File: config.mk
export PLATFORM = asap7
export DESIGN_NAME = gray_seq_ctrl
export DESIGN_NICKNAME = d
export VERILOG_FILES = /design/src/rtl/gray_seq_ctrl.sv
export SDC_FILE = /design/constraint.sdc
export NUM_CORES = 1
export LEC_CHECK = 0
export ABC_AREA = 0
export BUFFER_PORTS_ARGS = -buffer_cell BUFx2_ASAP7_75t_R
export CAP_MARGIN = 20
export CORE_ASPECT_RATIO = 1.75
export CORE_MARGIN = 2
export CORE_UTILIZATION = 58
export CORNER = BC
export CTS_BUF_LIST = BUFx8_ASAP7_75t_R
export CTS_CLUSTER_DIAMETER = 40
export DETAILED_ROUTE_END_ITERATION = 7
export GPL_ROUTABILITY_DRIVEN = 0
export PLACE_DENSITY = 0.85
export SLEW_MARGIN = 40
export SYNTH_ARGS = -nofsm -noshare
export SYNTH_HDL_FRONTEND = slang
export SYNTH_SLANG_ARGS = --single-unit
File: constraint.sdc
# times in ps, capacitances in fF
create_clock -name clk -period 190 [get_ports clk]
set_input_delay 9.5 -clock clk [delete_from_list [all_inputs] [get_ports clk]]
set_output_delay 9.5 -clock clk [all_outputs]
set_load 1 [all_outputs]
File: src/rtl/gray_seq_ctrl.sv
`default_nettype none
// +----------------------------------------------------------------------------+
// | gray_seq_ctrl: handshaked Gray/binary sequence generator (IDLE/RUN/DONE).  |
// | Optional adjacency checker compiled in with macro GRAY_SEQ_CHECK_EN.       |
// | Revision: 1.0 - initial release                                            |
// +----------------------------------------------------------------------------+
module gray_seq_ctrl #(
    parameter int WIDTH = 3
) (
    input  logic             clk,
    input  logic             rst,
    input  logic             start,
    input  logic             abort,
    input  logic             dir,
    input  logic [WIDTH-1:0] start_val,
    input  logic [WIDTH-1:0] len,
    input  logic             out_ready,
    output logic             out_valid,
    output logic [WIDTH-1:0] out_gray,
    output logic [WIDTH-1:0] out_bin,
    output logic             busy,
    output logic             done,
    output logic             wrap,
    output logic             err
);

    typedef enum logic [1:0] {
        IDLE = 2'd0,
        RUN  = 2'd1,
        DONE = 2'd2
    } state_t;

    localparam logic [WIDTH-1:0] MAX_VAL  = {WIDTH{1'b1}};
    localparam logic [WIDTH-1:0] ONE_VAL  = WIDTH'(1);
    localparam logic [WIDTH:0]   FULL_LEN = {1'b1, {WIDTH{1'b0}}};

    state_t           r_state;
    logic             r_dir;
    logic [WIDTH:0]   r_total;
    logic [WIDTH:0]   r_cnt;

    logic             w_accept;
    logic [WIDTH-1:0] w_next_bin;
    logic [WIDTH:0]   w_start_total;

    function automatic logic [WIDTH-1:0] gray_of(input logic [WIDTH-1:0] b);
        return b ^ (b >> 1);
    endfunction

    function automatic logic wrap_of(input logic [WIDTH-1:0] b, input logic d);
        return d ? (b == '0) : (b == MAX_VAL);
    endfunction

    assign w_accept      = out_valid && out_ready;
    assign w_next_bin    = r_dir ? (out_bin - ONE_VAL) : (out_bin + ONE_VAL);
    // len of zero encodes a full 2^WIDTH-beat cycle, hence the extra counter bit
    assign w_start_total = (len == '0) ? FULL_LEN : {1'b0, len};

    always_ff @(posedge clk or negedge rst) begin
        if (!rst) begin
            r_state   <= IDLE;
            r_dir     <= 1'b0;
            r_total   <= '0;
            r_cnt     <= '0;
            out_valid <= 1'b0;
            out_bin   <= '0;
            out_gray  <= '0;
            busy      <= 1'b0;
            done      <= 1'b0;
            wrap      <= 1'b0;
        end else begin
            case (r_state)
                IDLE: begin
                    done <= 1'b0;
                    if (start && !abort) begin
                        r_state   <= RUN;
                        r_dir     <= dir;
                        r_total   <= w_start_total;
                        r_cnt     <= (WIDTH+1)'(1);
                        out_valid <= 1'b1;
                        out_bin   <= start_val;
                        out_gray  <= gray_of(start_val);
                        wrap      <= wrap_of(start_val, dir);
                        busy      <= 1'b1;
                    end
                end
                RUN: begin
                    if (abort) begin
                        r_state   <= IDLE;
                        out_valid <= 1'b0;
                        busy      <= 1'b0;
                        done      <= 1'b0;
                        wrap      <= 1'b0;
                    end else if (w_accept) begin
                        if (r_cnt == r_total) begin
                            r_state   <= DONE;
                            out_valid <= 1'b0;
                            busy      <= 1'b0;
                            done      <= 1'b1;
                            wrap      <= 1'b0;
                        end else begin
                            r_cnt    <= r_cnt + 1'b1;
                            out_bin  <= w_next_bin;
                            out_gray <= gray_of(w_next_bin);
                            wrap     <= wrap_of(w_next_bin, r_dir);
                        end
                    end
                end
                DONE: begin
                    r_state <= IDLE;
                    done    <= 1'b0;
                end
                default: begin
                    r_state   <= IDLE;
                    out_valid <= 1'b0;
                    busy      <= 1'b0;
                    done      <= 1'b0;
                    wrap      <= 1'b0;
                end
            endcase
        end
    end

`ifdef GRAY_SEQ_CHECK_EN
    logic [WIDTH-1:0] r_prev_gray;
    logic             r_have_prev;

    function automatic logic single_bit(input logic [WIDTH-1:0] v);
        int cnt;
        cnt = 0;
        for (int i = 0; i < WIDTH; i++) begin
            cnt = cnt + int'(v[i]);
        end
        return (cnt == 1);
    endfunction

    // Only consecutive accepted beats of one sequence are compared
    always_ff @(posedge clk or negedge rst) begin
        if (!rst) begin
            r_prev_gray <= '0;
            r_have_prev <= 1'b0;
            err         <= 1'b0;
        end else if (r_state == IDLE && start && !abort) begin
            r_have_prev <= 1'b0;
            err         <= 1'b0;
        end else if (r_state == RUN && !abort && w_accept) begin
            if (r_have_prev && !single_bit(r_prev_gray ^ out_gray)) begin
                err <= 1'b1;
            end
            r_prev_gray <= out_gray;
            r_have_prev <= 1'b1;
        end
    end
`else
    assign err = 1'b0;
`endif

endmodule
`default_nettype wire

==> results_dict.tcl, run 1 <==
set metrics [dict create \
    start_util_pct 61.1 \
    cts_tree "done" \
    path_class "flip-flop to flip-flop" \
    mostFrequentLayoutCell "BUFx2" \
    viasPerCell 5.79 \
    syn_area_per_cell_um2 0.138 \
    drive_gt1_share_pct 43.2 \
    async_reset_ff_share_pct 100 \
    syn_inst 138 \
    area_delta_synth_final_pct 31.4 \
    fin_nets 212 \
    die-area_um2 96.3 \
    internal_power_mw 0.493 \
    cts_resized 0 \
    finClkSkew_ps 1.68 \
    maxSlewViolCount 0 \
    p_clk_share_pct 16.0 \
    setup_viol_count_final 0 \
    finalHoldViolCount 0 \
    grt_overflow_total 0 \
    cp_data_required_time_ps 210 \
    combPwrFrac_pct 52.6 \
    path_clk_slew_ps 12 \
    fp.dieH_um 11.6 \
    final_cells 253 \
    tightestPinTransition_ps 65.0 \
    switching_share_pct 35.0 \
    p_switching_mw 0.266 \
    fin_tns_setup_ps 0 \
    rsz0062_at_grt "no" \
    ys_ff_latch 19 \
    drt_iter0_drc 39 \
    dp.cells 236 \
    pin_count 23 \
    cts_max_level 1 \
    drtPass1Iterations 4 \
    clockRootBuffer "BUFx8" \
    max_freq_ghz 5.35 \
    hold_path_class "input pin to flip-flop" \
    clock-sinks 19 \
    start_kind "flip-flop" \
    min_path_cells 3 \
    critPathMaxFanout 7 \
    fin_crit_sh_pct 98.3 \
    die_x_um 8.33 \
    p_leak_nw 13.2 \
    grt_pass1_vias 1399 \
    grt_max_degree 20 \
    post-route-min-period_ps 187 \
    end_kind "flip-flop" \
    syn_area_um2 19.0 \
    power_density_mw_per_mm2 30400 \
    grt_pass1_wl_um 649 \
    crit_arrival_ps 207 \
    final_cell_mix "28 x BUFx2, 19 x DFFASRHQNx1, 19 x TIEHIx1" \
    clk_path_buf_depth 2 \
    ys_warn_count 1 \
    worstRegToRegCells 5 \
    seq_area_frac_synth_pct 37.9 \
    cts_buffers 3 \
    outcome "finished, final reports clean" \
    n_antenna_cell 0 \
    rows 27 \
    grtUsageTotal_pct 5.10 \
    dp_hpwl_um 316 \
    yosysUniqueCellTypes 34 \
    max_cap_violations 0 \
    p_seq_share_pct 31.4 \
    drtAntennaViolNets 0 \
    synth_flop_cell "DFFASRHQNx1" \
    port_buffers 21 \
    relSlewSlack_pct 79.7 \
    routed_wl_um 408 \
    vdd_drop_max_mv 7.52 \
    core-area_um2 31.1 \
    drc 0 \
    insertion_delay_ps 34 \
    vias 1466 \
    wl_per_cell_um 1.61 \
]
## metrics by stage
stage	util, %	cell area, um2	total power [mW]	hold WS, ps	setup slack (ps)
after global routing	80.3	25.0	0.785	1.13	0.0721
final	80.3	25.0	0.759	0.748	3.26
after CTS	78.9	24.5	0.753	0.00436	0.951
after detailed placement	75.1	23.4	0.618	18.6	-1.78
after global placement	75.1	23.4	0.612	18.0	1.97
after floorplan	-	19.8	0.526	-7.40	4.58
## final cells by class
cell class              count  area, um2
inverters                  20      0.948
tie cells                  20      0.875
well taps                  54       1.57
clock buffers               3      0.525
clock inverters             1     0.0437
repair buffers             46       3.67
flip-flops and latches     19       7.20
fillers                   169       6.14
multi-input cells          90       10.1
## flip-flops by register name (all words and copies together), names as in the netlist
name / count
r_cnt: 4
r_total: 4
out_bin: 3
out_gray: 2
r_state: 2
busy: 1
done: 1
r_dir: 1
wrap: 1
## cells by family after synthesis
family	share of synthesized area (%)
AND/OR/NAND/NOR	19.0
AO/OA/AOI/OAI	23.3
adder cells (fa/ha/maj)	0.691
buffers and inverters	8.37
other	0.460
flip-flops	37.9
XOR/XNOR	10.3
## cells in the mapped netlist, drive strengths merged (3+ instances only)
cell type  number  area [um2]
AND2            4       0.350
AND3            6       0.539
AND4            5       0.510
AO21           13        1.15
AOI22           3       0.437
BUF             7       0.642
DFFASRHQN      19        7.20
INV            20       0.948
NAND2           4       0.350
NOR2            5       0.437
OA21            5       0.510
OA211           6       0.700
OAI21           5       0.583
OR3             6       0.525
OR4             6       0.612
XNOR2           7        1.12
XOR2            5       0.831
## routing by layer
metal  vias up  GRT usage, %  routed length (um)
M1         572             -                   -
M4          13          1.72                  38
M2         771          9.38                 133
M7           -             0                   0
M5           0          1.04                   8
M6           0             0                   0
M3         110          12.1                 227
## path summary, 6_finish.rpt
kind	startpoint	end	slack (ps)
min in group asynchronous	rst	out_bin[0]	3
max in group asynchronous	rst	out_bin[1]	170
min	len[1]	r_total[1]	0.7
max reg2reg	r_cnt[2]	out_bin[2]	3
min reg2reg	wrap	wrap	39
max	r_cnt[2]	out_bin[2]	3
## worst max-delay path: stages (launching register included)
cell	delay, ps
DFFASRHQNx1	52
XOR2x2	26
OR4x1	32
AO31x2	24
OA211x2	30
AOI21x1	9
## power by group through the flow
stage          registers [mW]  logic (mW)  clock network, mW
6_report                0.238       0.400              0.122
5_1_grt                 0.241       0.417              0.127
4_1_cts                 0.238       0.392              0.123
3_5_place_dp            0.244       0.374                  0
3_3_place_gp            0.243       0.369                  0
2_1_floorplan           0.240       0.285                  0
## timing repair
action                                  4_1_cts  5_1_grt
setup buffers                                 2        4
endpoints found under the hold margin        24        1
hold buffers                                  6        1
endpoints found under the setup margin        2        2
cloned                                        0        0
(Power assumes the default switching activity.)
==> inputs of run 2 (changes only) <==
Settings changed: MAX_ROUTING_LAYER set to M5.
==> results_dict.tcl, run 2 (synthesis results as in run 1) <==
set metrics [dict create \
    outcome "finished, violations left" \
    violations "setup timing" \
    cts_resized 0 \
    maxSlewViolCount 0 \
    core-area_um2 31.1 \
    final_cell_mix "28 x BUFx2, 20 x BUFx3, 19 x DFFASRHQNx1, 19 x TIEHIx1, 17 x INVx1" \
    tightestPinTransition_ps 64.5 \
    power_density_mw_per_mm2 30600 \
    end_kind "flip-flop" \
    drtPass1Iterations 2 \
    finalHoldViolCount 0 \
    p_switching_mw 0.269 \
    crit_arrival_ps 211 \
    pin_count 23 \
    p_seq_share_pct 30.8 \
    n_antenna_cell 0 \
    area_delta_synth_final_pct 32.8 \
    drtAntennaViolNets 0 \
    clockRootBuffer "BUFx8" \
    setup_ws_ps -0.447 \
    hold_path_class "input pin to flip-flop" \
    dp.cells 236 \
    rows 27 \
    p_leak_nw 13.6 \
    path_class "flip-flop to flip-flop" \
    finClkSkew_ps 2.09 \
    grt_pass1_vias 1393 \
    grt_overflow_total 0 \
    switching_share_pct 34.9 \
    cts_tree "done" \
    grt_pass1_wl_um 649 \
    dp_hpwl_um 316 \
    grtUsageTotal_pct 6.68 \
    mostFrequentLayoutCell "BUFx2" \
    cts_buffers 3 \
    whs_ps 0.556 \
    drive_gt1_share_pct 44.1 \
    grt_max_degree 20 \
    biggestRegsByFlops "r_cnt: 4 flops, r_total: 4 flops, out_bin: 3 flops" \
    clk_path_buf_depth 2 \
    post-route-min-period_ps 190 \
    drc 0 \
    setup_viol_count_final 1 \
    insertion_delay_ps 34 \
    rsz0062_at_grt "yes" \
    die-area_um2 96.3 \
    path_clk_slew_ps 12 \
    fin_crit_sh_pct 100 \
    max_cap_violations 0 \
    p_clk_share_pct 15.7 \
    clock-sinks 19 \
    final_util_pct 81.1 \
    routed_wl_um 406 \
    cts_max_level 1 \
    port_buffers 21 \
    final_cells 256 \
    wl_per_cell_um 1.59 \
    combPwrFrac_pct 53.5 \
    fp.dieH_um 11.6 \
    max_freq_ghz 5.25 \
    start_util_pct 61.1 \
    drt_iter0_drc 49 \
    die_x_um 8.33 \
    viasPerCell 5.79 \
    vdd_drop_max_mv 9.88 \
    fin_tns_setup_ps -0.447 \
    vias 1483 \
    critPathMaxFanout 8 \
    cp_data_required_time_ps 210 \
    fin_nets 215 \
    internal_power_mw 0.502 \
    start_kind "flip-flop" \
    relSlewSlack_pct 79.8 \
]
## run 2: cell count changes in the layout (fill, tap and decap cells not counted)
cell	change
BUFx3	+3
## run 2: cell type report
cell class | instances | area [um2]
Fill cell | 146 | 5.88
Timing Repair Buffer | 49 | 3.94
Multi-Input combinational cell | 90 | 10.1
Clock buffer | 3 | 0.525
Inverter | 20 | 0.948
Sequential cell | 19 | 7.20
Clock inverter | 1 | 0.0437
Tie cell | 20 | 0.875
Tap cell | 54 | 1.57
## run 2: power groups by stage
| stage | clock (mW) | sequential [mW] | combinational (mW) |
|---|---|---|---|
| 2_1_floorplan | 0 | 0.240 | 0.285 |
| 3_3_place_gp | 0 | 0.243 | 0.370 |
| 3_5_place_dp | 0 | 0.245 | 0.373 |
| 4_1_cts | 0.122 | 0.240 | 0.395 |
| 5_1_grt | 0.126 | 0.241 | 0.429 |
| 6_report | 0.121 | 0.238 | 0.412 |
## run 2: per-stage QoR
step | area [um2] | total power [mW] | worst slack, ps
5_1_grt | 25.2 | 0.796 | -3.13
3_3_place_gp | 23.4 | 0.612 | 1.82
4_1_cts | 24.7 | 0.757 | 0.621
6_report | 25.2 | 0.771 | -0.447
3_5_place_dp | 23.4 | 0.618 | -2.35
2_1_floorplan | 19.8 | 0.526 | 4.58
## run 2: routing by layer
layer | up-vias | global-route usage (%) | routed length (um)
M7 | - | - | 0
M6 | 0 | - | 0
M5 | 0 | 1.29 | 11
M4 | 15 | 1.72 | 38
M3 | 102 | 11.8 | 219
M2 | 786 | 9.76 | 136
M1 | 580 | - | -
## run 2: worst max-delay path, stage by stage, from the launching register on
cell and delay (ps):
DFFASRHQNx1 54, XOR2x1 23, OR4x1 33, AO31x2 25, OA211x2 31, AOI21x1 9
## run 2: what timing repair did
action                                  in CTS  in global routing
endpoints found under the hold margin       25                  0
endpoints found under the setup margin       2                  2
pin swaps                                    0                  4
setup buffers                                3                  6
hold buffers                                 7                  0
## run 2: path summary, 6_finish.rpt
kind | depth (start not counted) | end | startpoint | slack, ps
min in group asynchronous | 3 | out_bin[0] | rst | 3
min reg2reg | 1 | wrap | wrap | 39
max in group asynchronous | 3 | out_bin[2] | rst | 170
min | 3 | r_total[1] | len[1] | 0.6
max | 5 | out_bin[2] | r_cnt[0] | -0.4
max reg2reg | 5 | out_bin[2] | r_cnt[0] | -0.4
==> inputs of run 3 (changes only) <==
Settings changed: CAP_MARGIN 20 to 25, CORE_UTILIZATION 58 to 57, CTS_BUF_LIST BUFx8_ASAP7_75t_R to BUFx4_ASAP7_75t_R BUFx8_ASAP7_75t_R BUFx16f_ASAP7_75t_R, PLACE_DENSITY 0.85 to 0.84.
==> results_dict.tcl, run 3 (synthesis results as in run 1) <==
set metrics [dict create \
    rsz0062_at_grt "no" \
    grt_pass1_vias 1363 \
    hold_path_class "input pin to flip-flop" \
    mostFrequentLayoutCell "BUFx2" \
    crit_arrival_ps 212 \
    biggestRegsByFlops "r_cnt: 4 flops, r_total: 4 flops, out_bin: 3 flops" \
    area_delta_synth_final_pct 31.5 \
    cp_data_required_time_ps 216 \
    finalHoldViolCount 0 \
    crit_family "compound AO/OA/AOI/OAI gates" \
    clockRootBuffer "BUFx4" \
    grt_pass1_wl_um 635 \
    rows 27 \
    cp_num_buf_inv 0 \
    fin_crit_sh_pct 97.7 \
    outcome "finished, final reports clean" \
    cts_tree "done" \
    vdd_drop_max_mv 7.49 \
    viasPerCell 5.68 \
    drt_iter0_drc 52 \
    final_cell_mix "34 x BUFx2, 19 x DFFASRHQNx1, 19 x TIEHIx1" \
    n_antenna_cell 0 \
    critPathMaxFanout 7 \
    maxSlewViolCount 0 \
    fill_cells 150 \
    clk_path_buf_depth 2 \
    cp_slowest_cell "DFFASRHQNx1" \
    detailedPlace.worstSlack_ps -0.834 \
    fin_nets 215 \
    start_util_pct 61.1 \
    tightestPinTransition_ps 66.5 \
    max_freq_ghz 5.39 \
    grtUsageTotal_pct 6.53 \
    die_x_um 8.36 \
    relSlewSlack_pct 79.2 \
    cp_slowest_stage_delay_ps 53 \
    cts_buffers 3 \
    cts_resized 0 \
    drive_gt1_share_pct 44.6 \
    start_kind "flip-flop" \
    port_buffers 21 \
    grt_max_degree 20 \
    end_kind "flip-flop" \
    dp_hpwl_um 319 \
    fp.dieH_um 11.6 \
    path_class "flip-flop to flip-flop" \
    die-area_um2 97.3 \
    vias 1454 \
    core-area_um2 31.1 \
    routed_wl_um 392 \
    drtPass1Iterations 2 \
    pin_count 23 \
    crit_path_cell_trace "XOR2x1 -> OR4x1 -> AO31x2 -> OA211x2 -> AOI21x1" \
    max_cap_violations 0 \
    insertion_delay_ps 39 \
    clock-sinks 19 \
    p_leak_nw 13.0 \
    grt_overflow_total 0 \
    wl_per_cell_um 1.53 \
    power_density_mw_per_mm2 29100 \
    setup_ws_ps 4.39 \
    finClkSkew_ps 2.58 \
    path_clk_slew_ps 16 \
    drc 0 \
    setup_viol_count_final 0 \
    drtAntennaViolNets 0 \
    post-route-min-period_ps 186 \
    final_util_pct 80.3 \
    whs_ps 1.45 \
    cts_max_level 1 \
]
-- run 3: cell count changes in the layout (fill, tap and decap cells not counted) --
cell	change
BUFx2	+6
INVx1	-1
BUFx8	-3
BUFx3	-6
BUFx4	+4
-- run 3: timing repair --
action                                  CTS  global route
setup buffers                             2             1
pin swaps                                 0             1
hold endpoints to repair                 27             5
hold buffers                             12             1
endpoints found under the setup margin    2             2
-- run 3: layer usage --
metal / routed length (um) / share of wire [%] / GRT usage (%) / up-vias
M7: 0 / 0 / - / -
M6: 0 / 0 / - / 0
M5: 9 / 2.3 / 1.45 / 0
M4: 30 / 7.7 / 1.67 / 13
M3: 221 / 56 / 11.7 / 63
M2: 131 / 33 / 9.13 / 800
M1: - / - / - / 578
-- run 3: worst paths after layout --
check                        startpoint         end  slack, ps  cells past startpoint
min reg2reg                        wrap        wrap         39                      1
min                        start_val[1]  out_bin[1]          1                      4
max reg2reg                  r_total[1]  out_bin[2]          4                      5
max in group asynchronous           rst  out_bin[1]        163                      4
min in group asynchronous           rst       r_dir          8                      4
max                          r_total[1]  out_bin[2]          4                      5
-- run 3: worst register-to-register path: cells and delay by family, from the launching register on --
kind | cells | stage delay, ps
AO/OA/AOI/OAI | 3 | 63
XOR/XNOR | 1 | 24
flip-flops | 1 | 53
AND/OR/NAND/NOR | 1 | 33
-- run 3: through the flow --
stage / TNS, ps / instances / power, mW / instance area [um2]
after CTS: 0 / 254 / 0.727 / 24.8
after floorplan: 0 / 156 / 0.526 / 19.8
after detailed placement: -0.931 / 236 / 0.617 / 23.4
after global placement: 0 / 236 / 0.613 / 23.4
final: 0 / 256 / 0.727 / 25.0
after global routing: 0 / 256 / 0.753 / 25.0
-- run 3: area by class of cell --
class / instances / area (um2) / area share (%)
clock buffer: 4 / 0.408 / 1.63
tie: 20 / 0.875 / 3.50
timing repair buffer: 49 / 3.85 / 15.4
multi-input combinational: 90 / 10.1 / 40.5
tap: 54 / 1.57 / 6.30
sequential: 19 / 7.20 / 28.8
inverter: 20 / 0.948 / 3.79
-- run 3: power breakdown --
part	total, mW	switching (mW)	internal, mW
sequential	0.237	0.0479	0.189
combinational	0.393	0.165	0.228
clock	0.0970	0.0467	0.0503
